## src/rtl/game_pkg.sv

```systemverilog
// Shared board geometry, FSM state encoding and tile helpers for the sequencer
// and the player controller.
package game_pkg;

  localparam logic [9:0] START_X      = 10'd20;
  localparam logic [9:0] TILE_SPACING = 10'd60;
  localparam logic [9:0] FLAG_X       = 10'd620;
  localparam logic [3:0] LAST_TILE    = 4'd10;

  typedef logic [2:0] state_t;

  localparam state_t IDLE       = 3'd0;
  localparam state_t ISSUE      = 3'd1;
  localparam state_t WAIT_DONE  = 3'd2;
  localparam state_t ADVANCE    = 3'd3;
  localparam state_t RESTART_P1 = 3'd4;
  localparam state_t RESTART_P2 = 3'd5;
  localparam state_t GAME_OVER  = 3'd6;

  function automatic logic [9:0] tile_to_x(input logic [3:0] tile);
    return START_X + TILE_SPACING * {6'd0, tile};
  endfunction

  // 9 + 6 = 15 still fits in 4 bits, so the clamp needs no wider sum.
  function automatic logic [3:0] next_tile(input logic [3:0] tile, input logic [2:0] roll);
    logic [3:0] sum;
    sum = tile + {1'b0, roll};
    return (sum > LAST_TILE) ? LAST_TILE : sum;
  endfunction

endpackage

```

## src/rtl/turn_sequencer.sv

```systemverilog
// Two-player board-game turn sequencer: accepts die rolls, issues moves to the
// player controller, tracks tiles, detects the winner and handles restarts.
module turn_sequencer
  import game_pkg::*;
#(
  parameter int unsigned TIMEOUT_CYCLES = 1024
) (
  input  logic       clk,
  input  logic       rst_n,
  input  logic       roll_valid,
  input  logic [2:0] roll_value,
  input  logic       new_game,
  input  logic       player1_turn_done,
  input  logic       player2_turn_done,
  output logic [9:0] player1_target_x,
  output logic [9:0] player2_target_x,
  output logic       player1_move_start,
  output logic       player2_move_start,
  output logic       active_player,
  output logic [3:0] p1_tile,
  output logic [3:0] p2_tile,
  output logic       busy,
  output logic       game_over,
  output logic       winner,
  output logic       roll_error,
  output logic       timeout_err
);

  localparam int unsigned CW = $clog2(TIMEOUT_CYCLES + 1);

  state_t        state;
  logic [3:0]    target_tile;
  logic          restart_wait;
  logic [CW-1:0] timer;

  logic [3:0] cur_tile;
  logic [3:0] next_t;
  logic       roll_legal;
  logic       own_done;
  logic       timer_expired;

  always_comb begin
    cur_tile      = active_player ? p2_tile : p1_tile;
    next_t        = next_tile(cur_tile, roll_value);
    roll_legal    = (roll_value != 3'd0) && (roll_value != 3'd7);
    own_done      = active_player ? player2_turn_done : player1_turn_done;
    timer_expired = (timer == CW'(TIMEOUT_CYCLES - 1));
    busy          = (state != IDLE) && (state != GAME_OVER);
    game_over     = (state == GAME_OVER);
  end

  always_ff @(posedge clk or negedge rst_n) begin
    if (!rst_n) begin
      state              <= IDLE;
      target_tile        <= '0;
      restart_wait       <= 1'b0;
      timer              <= '0;
      player1_target_x   <= START_X;
      player2_target_x   <= START_X;
      player1_move_start <= 1'b0;
      player2_move_start <= 1'b0;
      active_player      <= 1'b0;
      p1_tile            <= '0;
      p2_tile            <= '0;
      winner             <= 1'b0;
      roll_error         <= 1'b0;
      timeout_err        <= 1'b0;
    end else begin
      player1_move_start <= 1'b0;
      player2_move_start <= 1'b0;
      roll_error         <= 1'b0;
      timeout_err        <= 1'b0;
      case (state)
        IDLE: begin
          if (new_game) begin
            player1_target_x   <= START_X;
            player1_move_start <= 1'b1;
            restart_wait       <= 1'b0;
            state              <= RESTART_P1;
          end else if (roll_valid) begin
            if (roll_legal) begin
              target_tile <= next_t;
              if (active_player) begin
                player2_target_x   <= tile_to_x(next_t);
                player2_move_start <= 1'b1;
              end else begin
                player1_target_x   <= tile_to_x(next_t);
                player1_move_start <= 1'b1;
              end
              state <= ISSUE;
            end else begin
              roll_error <= 1'b1;
            end
          end
        end
        ISSUE: begin
          timer <= '0;
          state <= WAIT_DONE;
        end
        WAIT_DONE: begin
          if (own_done || timer_expired) begin
            timeout_err <= ~own_done;
            if (active_player) p2_tile <= target_tile;
            else               p1_tile <= target_tile;
            state <= ADVANCE;
          end else begin
            timer <= timer + 1'b1;
          end
        end
        ADVANCE: begin
          if (target_tile == LAST_TILE) begin
            winner <= active_player;
            state  <= GAME_OVER;
          end else begin
            active_player <= ~active_player;
            state         <= IDLE;
          end
        end
        // Restart states spend their first cycle on the move_start pulse,
        // then wait on turn_done with the shared timeout counter.
        RESTART_P1: begin
          if (!restart_wait) begin
            restart_wait <= 1'b1;
            timer        <= '0;
          end else if (player1_turn_done || timer_expired) begin
            timeout_err        <= ~player1_turn_done;
            p1_tile            <= '0;
            player2_target_x   <= START_X;
            player2_move_start <= 1'b1;
            restart_wait       <= 1'b0;
            state              <= RESTART_P2;
          end else begin
            timer <= timer + 1'b1;
          end
        end
        RESTART_P2: begin
          if (!restart_wait) begin
            restart_wait <= 1'b1;
            timer        <= '0;
          end else if (player2_turn_done || timer_expired) begin
            timeout_err   <= ~player2_turn_done;
            p2_tile       <= '0;
            active_player <= 1'b0;
            restart_wait  <= 1'b0;
            state         <= IDLE;
          end else begin
            timer <= timer + 1'b1;
          end
        end
        GAME_OVER: begin
          if (new_game) begin
            player1_target_x   <= START_X;
            player1_move_start <= 1'b1;
            restart_wait       <= 1'b0;
            state              <= RESTART_P1;
          end
        end
        default: state <= IDLE;
      endcase
    end
  end

endmodule

```

## config.mk

```make
export PLATFORM = asap7
export DESIGN_NAME = turn_sequencer
export DESIGN_NICKNAME = d
export VERILOG_FILES = /design/src/rtl/game_pkg.sv /design/src/rtl/turn_sequencer.sv
export SDC_FILE = /design/constraint.sdc
export NUM_CORES = 1
export LEC_CHECK = 0
export BUFFER_PORTS_ARGS = -buffer_cell BUFx4_ASAP7_75t_R
export CAP_MARGIN = 10
export CORE_MARGIN = 1
export CORE_UTILIZATION = 55
export CORNER = WC
export DETAILED_ROUTE_END_ITERATION = 16
export PLACE_DENSITY = 0.78
export SLEW_MARGIN = 20
export SYNTH_ARGS = -nofsm -noshare
export SYNTH_HDL_FRONTEND = slang
export SYNTH_SLANG_ARGS = --single-unit
```

## constraint.sdc

```tcl
# times in ps, capacitances in fF
create_clock -name clk -period 724 [get_ports clk]
set_input_delay 181 -clock clk [delete_from_list [all_inputs] [get_ports clk]]
set_output_delay 181 -clock clk [all_outputs]
set_load 5 [all_outputs]
```

==> summary.md, run 1 <==
| Metric | Value |
|---|---|
| Largest net degree at the start of global routing | `50` |
| Min-Delay Path Class | `reg -> reg` |
| Unrepaired setup endpoints after global routing | `no` |
| Latest clock arrival within the worst-skew pair | `85 ps` |
| Least-Margin Pin Slew | `around 190 ps` |
| Arithmetic-cell share of the synthesized area counting full adders, half adders and majority gates | `0.00725` |
| TritonCTS clock tree | `built` |
| Depth of the worst register-to-register path | `10` |
| Overflow left after global routing | `0` |
| Leakage power summed over all cells | `519 nW` |
| Share of final-layout standard cells stronger than drive strength 1 | `0.257` |
| Worst supply voltage drop on vdd | `2.75 mV` |
| PnR Total Power | `between 0.4 and 0.5 mW` |
| Violation count after the first detailed-route iteration | `118` |
| Number of primary I/O pins | `45` |
| Slew Viols, Final | `0` |
| Starting utilization of the core area | `0.569` |
| Number of core rows | `33` |
| Clock Tree Buf Depth | `2` |
| CP arrival | `694 ps` |
| Category of the critical setup timing path | `reg -> reg` |
| Drt total wl | `832 um` |
| Drt wl/cell | `1.68 um` |
| Horizontal extent of the die | `approximately 11 um` |
| Worst rel slew slack | `0.396` |
| Total of buffers placed on input and output ports | `40` |
| Post-synthesis instance area | `46.2 um^2` |
| Largest fanout of any net on the critical path | `6` |
| FF+latch count, synth | `a little under 50` |
| Clock sink count | `49` |
| Count of final hold-check violations | `0` |
| Setup-violating endpoint count in the final report | `0` |
| Global-route wire length before repair | `1390 um` |
| Clock slew at reported path FFs | `between 60 and 70 ps` |
| Final period utilization | `0.887` |
| GPL Wtd Cong | `0.537` |
| Number of different library cells in the post-synthesis netlist | `38` |
| CTS-repair resized insts | `0` |
| Post-synth top area cell | `DFFASRHQNx1` |
| Mean area per synthesized cell | `0.131 um^2` |
| Remaining design rule violation count | `0` |
| Die Height | `11.2 um` |
| Overall Global Routing Usage | `0.0839` |
| Pwr/cell area | `7660 nW/um^2` |
| Worst clock skew | `10.7 ps` |
| Number of search-and-repair iterations in the first detailed-routing pass | `3` |
| Crit path capture type | `flop` |
| Vias in the first global route | `around 3000` |
| P&R area growth vs syn | `14.8%` |
| Half-perimeter wire length after detailed placement | `628 um` |
| Element type at the critical path start | `flop` |
| Synthesized-area fraction occupied by and/or/nand/nor cells | `0.227` |
| Largest family of logic cells by synthesized area | `compound AO/OA/AOI/OAI gates` |
| Via count of the routed design | `3295` |
| Time the final worst path needs with I/O delays and setup | `around 640 ps` |
| Post CTS Setup Buffer Count | `0` |
| Portion of the post-synthesis area used by sequential elements | `0.402` |
| Setup total negative slack | `0 ps` |
| Core Region | `81.3 um^2` |
| Number of antenna-violating nets in the routed design | `0` |
| Highest attainable clock frequency | `between 1.5 and 2 GHz` |
| Max capacitance violation total | `0` |
| Area share of the largest cell type after synthesis | `0.402` |
| Net count reported at finish | `438` |
| Inserted Diodes | `0` |
| CTS H-Tree Depth | `2` |
| Worst endpoint required time | `776 ps` |
| Endpoint of the worst setup timing path | `player2_target_x[7]` |
| Synthesized-area fraction occupied by xor and xnor cells | `0.0173` |
| Most area-consuming cells after synthesis | `DFFASRHQNx1 40%, INVx1 5.6%, AO21x1 4.7%, NAND2x1 4.5%, OR3x1 4.2%` |
| Crit Reg-Reg Endpoint | `player2_target_x[7]` |
| Origin of the worst setup path | `active_player` |
| Vias per std cell | `6.67` |
| Compound-cell area share of the yosys netlist | `0.233` |
| Reg-to-Reg Start | `active_player` |
| Hold buffers post-CTS | `0` |
| Gate count of the mapped netlist | `352` |
| Syn. warnings | `1` |
| Area of the die | `125 um^2` |
| Status | `complete, no violations` |
| Root Driver | `BUFx2` |
| R2R setup slack | `82 ps` |
| Clock buffer count from CTS | `5` |
## Yosys cell counts
| library cell | number |
|---|---|
| NAND2x1 | 24 |
| AND3x1 | 11 |
| OR5x1 | 2 |
| OA21x2 | 12 |
| OA31x2 | 2 |
| OAI22x1 | 11 |
| AOI21x1 | 10 |
| AOI22x1 | 2 |
| TIELOx1 | 1 |
| OAI21x1 | 7 |
| TIEHIx1 | 1 |
| AOI211x1 | 2 |
| AND5x1 | 2 |
| INVx3 | 1 |
| AND2x2 | 14 |
| BUFx6f | 3 |
| BUFx3 | 2 |
| NOR3x1 | 2 |
| XNOR2x2 | 5 |
| OA211x2 | 8 |
| NAND2x2 | 3 |
| OR4x1 | 8 |
| DFFASRHQNx1 | 49 |
| AO32x1 | 10 |
| OR2x2 | 9 |
| NAND3x1 | 2 |
| OR3x1 | 22 |
| MAJx2 | 1 |
| BUFx2 | 20 |
| AO221x1 | 3 |
| BUFx12f | 1 |
| AND4x1 | 1 |
| INVx2 | 3 |
| OA22x2 | 1 |
| NOR2x1 | 12 |
| INVx1 | 59 |
| FAx1 | 1 |
| AO21x1 | 25 |
## flip-flops by register name, summed over array words and instances, names as in the netlist, 3 cells and up
signal	cells
state	3
p2_tile	4
player2_target_x	8
target_tile	4
timer	11
player1_target_x	8
p1_tile	4
## metrics by stage
step           cell area, um^2  hold WS [ps]  setup slack (ps)  utilization  cells
5_1_grt                   53.1          85.1              62.7        0.653    494
3_5_place_dp              52.4          83.2              25.4        0.645    487
4_1_cts                   53.1          81.1              80.0        0.653    494
6_report                  53.1          80.9              81.9        0.653    494
3_3_place_gp              52.4          82.1              36.2        0.645    487
2_1_floorplan             48.5          77.8              45.4            -    403
## worst min-delay path by stage
stage | cells past startpoint | to | slack, ps | start
finish | 1 | timer[10] | 81 | timer[10]
global placement | 1 | timer[10] | 82 | timer[10]
detailed placement | 1 | timer[10] | 83 | timer[10]
CTS | 1 | timer[10] | 81 | timer[10]
floorplan | 1 | timer[10] | 78 | timer[10]
global route | 1 | timer[10] | 85 | timer[10]
## worst max-delay path: stages (launching register included)
cell,delay [ps]
DFFASRHQNx1,139
AND2x2,54
AOI211x1,40
INVx2,30
FAx1,42
XNOR2x2,63
XNOR2x2,47
OR3x1,61
OR3x1,48
OA211x2,63
OAI22x1,23
## routing by layer
layer / wire, um / part of all wire / global-route usage
M7: 0 / 0 / 0
M6: 0 / 0 / 0
M5: 21 / 0.025 / 0.0206
M4: 85 / 0.10 / 0.0240
M3: 415 / 0.50 / 0.164
M2: 309 / 0.37 / 0.202
## cell families (layout without fill, tap and decap cells)
family | after synthesis | count (layout)
and+or+nand+nor | 112 | 112
buffers and inverters | 89 | 114
other | 2 | 53
DFF | 49 | 49
xor gates and xnor gates | 5 | 5
adders and majority gates | 2 | 2
AOI/OAI and AO/OA | 93 | 93
## area by class of cell
type | instances | area, um^2
clock inverters | 1 | 0.0729
fillers | 461 | 28.2
repair buffers | 44 | 4.37
tie cells | 53 | 2.32
well taps | 66 | 1.92
flip-flops and latches | 49 | 18.6
clock buffers | 6 | 0.569
multi-input cells | 212 | 22.4
inverters | 63 | 2.83
## cells in the final DEF, fill, tap and decap left out, drive strengths merged, types with 12 or more instances in the layout
cell and count:
NAND2 27, OR3 22, DFFASRHQN 49, BUF 50
INV 64, NOR2 12, TIEHI 49, AO21 25
OA21 12, AND2 14
## power by group
part	internal (mW)	total [mW]	leakage, nW	switching, mW
clock	0.0106	0.0302	10.0	0.0195
sequential	0.0839	0.105	106	0.0214
combinational	0.115	0.271	403	0.156
total	0.209	0.406	519	0.197
No activity file was read; power rests on OpenSTA's default activity.
==> run 2: changes to the inputs <==
BUFFER_PORTS_ARGS = -buffer_cell BUFx3_ASAP7_75t_R   (was -buffer_cell BUFx4_ASAP7_75t_R)
CTS_CLUSTER_DIAMETER = 30   (was default)
PLACE_DENSITY = 0.9   (was 0.78)
==> summary.md, run 2 (synthesis gave the netlist of run 1 again) <==
| Metric | Value |
|---|---|
| Status | `complete, no violations` |
| Post-route M2 wirelength | `290 um` |
| Least-Margin Pin Slew | `162 ps` |
| Element type at the critical path start | `flop` |
| Remaining design rule violation count | `0` |
| Slew Viols, Final | `0` |
| M4 wire length | `94 um` |
| Clock sink count | `49` |
| Count of final hold-check violations | `0` |
| Top library cells by usage in the layout, fill and taps aside | `59 x INVx1, 49 x DFFASRHQNx1, 49 x TIEHIx1, 40 x BUFx3, 25 x AO21x1` |
| Number of antenna-violating nets in the routed design | `0` |
| Vias per std cell | `6.72` |
| Time the final worst path needs with I/O delays and setup | `654 ps` |
| Core Region | `81.3 um^2` |
| Drt wl/cell | `1.67 um` |
| Number of flip-flops under the largest register name | `11` |
| Cell depth of the worst min-delay path | `1` |
| Worst endpoint required time | `782 ps` |
| Largest net degree at the start of global routing | `30` |
| Final period utilization | `0.903` |
| Share of final-layout standard cells stronger than drive strength 1 | `0.262` |
| Pwr/cell area | `around 7600 nW/um^2` |
| TritonCTS clock tree | `built` |
| Vias in the first global route | `3093` |
| Worst supply voltage drop on vdd | `2.65 mV` |
| Net count reported at finish | `between 400 and 500` |
| Horizontal extent of the die | `between 10 and 15 um` |
| Clock Tree Buf Depth | `2` |
| Starting utilization of the core area | `0.569` |
| Clock slew at reported path FFs | `a little over 70 ps` |
| Origin of the worst setup path | `active_player` |
| Number of core rows | `33` |
| Worst min-delay path startpoint | `timer[10]` |
| Most common cell after layout, fill and taps aside | `INVx1` |
| Registers with the most flip-flops | `timer (11), player1_target_x (8), player2_target_x (8)` |
| GPL Wtd Cong | `0.550` |
| Highest metal layer with signal wires | `M5` |
| CTS-repair resized insts | `0` |
| Global-route wire length before repair | `~1400 um` |
| Number of primary I/O pins | `45` |
| Unrepaired setup endpoints after global routing | `no` |
| Violation count after the first detailed-route iteration | `123` |
| Clock buffer count from CTS | `5` |
| CP arrival | `712 ps` |
| Post CTS Setup Buffer Count | `0` |
| Die Height | `11.2 um` |
| CTS H-Tree Depth | `2` |
| Final setup slack of the worst path | `approximately 70 ps` |
| Crit path capture type | `flop` |
| Ordered list of cells on the worst path | `BUFx2 > OA21x2 > INVx1 > FAx1 > XNOR2x2 > XNOR2x2 > OR3x1 > OR3x1 > OA211x2 > OAI22x1` |
| Leakage power summed over all cells | `503 nW` |
| Place WS | `35.1 ps` |
| Depth of the worst register-to-register path | `10` |
| Overflow left after global routing | `0` |
| Reg-to-Reg Start | `active_player` |
| Number of search-and-repair iterations in the first detailed-routing pass | `3` |
| Worst rel slew slack | `0.492` |
| Setup total negative slack | `0 ps` |
| Root Driver | `BUFx2` |
| Setup-violating endpoint count in the final report | `0` |
| Largest stage delay on the critical path | `roughly 150 ps` |
| Latest clock arrival within the worst-skew pair | `between 80 and 90 ps` |
| Via count of the routed design | `3340` |
| Most flop-heavy register | `timer` |
| Total M3 wirelength after detailed routing | `approximately 420 um` |
| Total of buffers placed on input and output ports | `40` |
| Half-perimeter wire length after detailed placement | `650 um` |
| Largest fanout of any net on the critical path | `7` |
| Hold buffers post-CTS | `0` |
| Category of the critical setup timing path | `reg -> reg` |
| Area of the die | `between 100 and 150 um^2` |
| P&R area growth vs syn | `13.8%` |
| Overall Global Routing Usage | `0.0849` |
| Drt total wl | `just over 800 um` |
| Min-Delay Path Class | `reg -> reg` |
| Worst path slowest cell | `DFFASRHQNx1` |
| Worst clock skew | `roughly 11 ps` |
| Highest attainable clock frequency | `roughly 1.5 GHz` |
| Inserted Diodes | `0` |
| Max capacitance violation total | `0` |
==> run 2: changes by cell type in the layout (fill, tap and decap cells not counted), sizes merged <==
cell / delta
INV: +2
BUF: +1
==> run 2: area by class of cell <==
type | instances | area (um^2)
clock inverters | 3 | 0.262
tie cells | 53 | 2.32
clock buffers | 5 | 0.365
well taps | 66 | 1.92
multi-input cells | 212 | 22.4
inverters | 63 | 2.83
repair buffers | 46 | 3.94
fillers | 446 | 28.7
flip-flops and latches | 49 | 18.6
==> run 2: final timing paths <==
check / end / slack (ps)
min reg2reg: timer[10] / 80
max: player2_target_x[7] / 70
min: timer[10] / 80
min in group asynchronous: player2_target_x[9] / 97
max reg2reg: player2_target_x[7] / 70
max in group asynchronous: timer[0] / 467
==> run 2: power breakdown <==
group | switching [mW] | internal, mW
Sequential | 0.0215 | 0.0839
Clock | 0.0214 | 0.00754
Combinational | 0.156 | 0.111
==> run 2: layer usage <==
layer  up-vias  track usage
M1        1278            -
M2        1803        0.194
M3         233        0.177
M4          26       0.0201
M5           0       0.0223
M6           0            0
M7           -            0
==> run 2: stage by stage <==
stage	utilization	cell area (um^2)	hold slack, ps	std cells	total power [mW]
2_1_floorplan	-	48.5	77.8	403	0.342
3_3_place_gp	0.639	52.0	81.0	489	0.368
3_5_place_dp	0.639	52.0	83.6	489	0.373
4_1_cts	0.647	52.6	80.7	497	0.401
5_1_grt	0.647	52.6	83.0	497	0.418
6_report	0.647	52.6	79.6	497	0.402
==> run 2: worst max-delay path, delay by kind of cell (launching register included) <==
kind | cells | cell delay (ps)
AO/OA/AOI/OAI | 3 | 131
XOR/XNOR | 2 | 111
AND/OR/NAND/NOR | 2 | 108
adder cells (fa/ha/maj) | 1 | 34
buffers and inverters | 2 | 90
flip-flops | 1 | 149
==> run 3: changes to the inputs <==
CTS_BUF_LIST = BUFx8_ASAP7_75t_R   (was default)
GPL_TIMING_DRIVEN = 1   (was default)
TNS_END_PERCENT = 5   (was default)
==> summary.md, run 3 (synthesis gave the netlist of run 1 again) <==
| Metric | Value |
|---|---|
| Status | `complete, no violations` |
| Clock Tree Buf Depth | `2` |
| Global-route wire length before repair | `1410 um` |
| Number of antenna-violating nets in the routed design | `0` |
| Share of the core filled with cells in the final layout | `0.653` |
| Half-perimeter wire length after detailed placement | `between 600 and 700 um` |
| M4 GRT Util | `0.0201` |
| Post CTS Setup Buffer Count | `0` |
| Number of core rows | `33` |
| Worst path slowest cell | `DFFASRHQNx1` |
| Drt wl/cell | `1.67 um` |
| Starting utilization of the core area | `0.569` |
| Unrepaired setup endpoints after global routing | `no` |
| Number of primary I/O pins | `45` |
| Highest attainable clock frequency | `1.55 GHz` |
| Setup-violating endpoint count in the final report | `0` |
| Area of the die | `125 um^2` |
| Most flop-heavy register | `timer` |
| Vias in the first global route | `between 3000 and 4000` |
| M3 usage | `0.175` |
| Clock sink count | `49` |
| Setup total negative slack | `0 ps` |
| Top library cells by usage in the layout, fill and taps aside | `59 x INVx1, 49 x DFFASRHQNx1, 49 x TIEHIx1, 40 x BUFx3, 25 x AO21x1` |
| Design internal power | `0.216 mW` |
| Ordered list of cells on the worst path | `BUFx2 > OA21x2 > INVx1 > FAx1 > XNOR2x2 > XNOR2x2 > OR3x1 > OR3x1 > OA211x2 > OAI22x1` |
| Drt total wl | `829 um` |
| Net Sw Frac | `0.480` |
| Overall Global Routing Usage | `0.0849` |
| Worst endpoint required time | `761 ps` |
| Number of flip-flops under the largest register name | `11` |
| Max capacitance violation total | `0` |
| Die Height | `11.2 um` |
| Worst supply voltage drop on vdd | `2.43 mV` |
| Latest clock arrival within the worst-skew pair | `70 ps` |
| Horizontal extent of the die | `11.2 um` |
| TritonCTS clock tree | `built` |
| GPL Wtd Cong | `0.550` |
| Registers with the most flip-flops | `timer (11), player1_target_x (8), player2_target_x (8)` |
| Power spent charging and discharging nets | `between 0.15 and 0.2 mW` |
| Vias per std cell | `6.71` |
| Via count of the routed design | `3336` |
| Leakage power summed over all cells | `515 nW` |
| Largest stage delay on the critical path | `136 ps` |
| Time the final worst path needs with I/O delays and setup | `roughly 650 ps` |
| Element type at the critical path start | `flop` |
| Final period utilization | `0.892` |
| Worst rel slew slack | `0.490` |
| Root Driver | `BUFx8` |
| CTS H-Tree Depth | `2` |
| Total of buffers placed on input and output ports | `40` |
| Remaining design rule violation count | `0` |
| Reg power frac | `0.255` |
| Largest fanout of any net on the critical path | `7` |
| Inserted Diodes | `0` |
| Net count reported at finish | `440` |
| Overflow left after global routing | `0` |
| Category of the critical setup timing path | `reg -> reg` |
| Core Region | `slightly above 80 um^2` |
| Slew Viols, Final | `0` |
| Busiest metal layer after global routing | `M2` |
| P&R area growth vs syn | `14.9%` |
| Hold buffers post-CTS | `0` |
| Part of the total power dissipated in combinational logic | `0.644` |
| CTS-repair resized insts | `0` |
| Count of final hold-check violations | `0` |
| Worst clock skew | `4.36 ps` |
| CP arrival | `682 ps` |
| M2 Resource Use GR | `0.197` |
| Clock slew at reported path FFs | `28 ps` |
| Least-Margin Pin Slew | `about 160 ps` |
| Clock buffer count from CTS | `5` |
| Most common cell after layout, fill and taps aside | `INVx1` |
| Pwr/cell area | `7820 nW/um^2` |
| Share of final-layout standard cells stronger than drive strength 1 | `0.262` |
| Number of search-and-repair iterations in the first detailed-routing pass | `4` |
| Min-Delay Path Class | `reg -> reg` |
| Share of total power in the clock network | `0.101` |
| Crit path capture type | `flop` |
| Violation count after the first detailed-route iteration | `172` |
| Largest net degree at the start of global routing | `30` |
-- run 3: layout make-up --
cell class,instances,area (um^2)
Clock buffer,5,0.875
Tie cell,53,2.32
Fill cell,437,28.2
Timing Repair Buffer,46,3.94
Sequential cell,49,18.6
Clock inverter,3,0.262
Multi-Input combinational cell,212,22.4
Tap cell,66,1.92
Inverter,63,2.83
-- run 3: worst max-delay path, delay by kind of cell (launching register included) --
family / cells / cell delay, ps
DFF: 1 / 136
AOI/OAI and AO/OA: 3 / 132
buffers and inverters: 2 / 90
adders and majority gates: 1 / 34
xor gates and xnor gates: 2 / 111
and+or+nand+nor: 2 / 108
-- run 3: metal layers --
layer  vias up  routed length (um)
M7           -                   0
M5           0                  24
M3         239                 419
M2        1791                 289
M6           0                   0
M4          28                  95
M1        1278                   -
-- run 3: power groups by stage --
stage / combinational [mW] / clock (mW) / sequential (mW)
2_1_floorplan: 0.243 / 0 / 0.0993
3_3_place_gp: 0.262 / 0 / 0.107
3_5_place_dp: 0.266 / 0 / 0.107
4_1_cts: 0.267 / 0.0424 / 0.106
5_1_grt: 0.280 / 0.0444 / 0.107
6_report: 0.268 / 0.0421 / 0.106
-- run 3: path summary, 6_finish.rpt --
check | depth (start not counted) | startpoint | endpoint | slack [ps]
worst max-delay path | 10 | active_player | player2_target_x[7] | 78
worst min-delay path | 1 | timer[10] | timer[10] | 82
worst max register to register | 10 | active_player | player2_target_x[7] | 78
worst min register to register | 1 | timer[10] | timer[10] | 82
max in group asynchronous | 2 | rst_n | timer[1] | 446
min in group asynchronous | 1 | rst_n | p1_tile[2] | 126
-- run 3: stage by stage --
step | total power, mW | setup WS (ps) | std cells | instance area, um^2 | hold WS [ps]
after floorplan | 0.342 | 45.4 | 403 | 48.5 | 77.8
after global placement | 0.368 | 45.6 | 489 | 52.0 | 81.0
after detailed placement | 0.373 | 35.1 | 489 | 52.0 | 83.6
after CTS | 0.415 | 78.6 | 497 | 53.1 | 83.2
after global routing | 0.432 | 57.9 | 497 | 53.1 | 85.6
final | 0.416 | 78.4 | 497 | 53.1 | 81.8
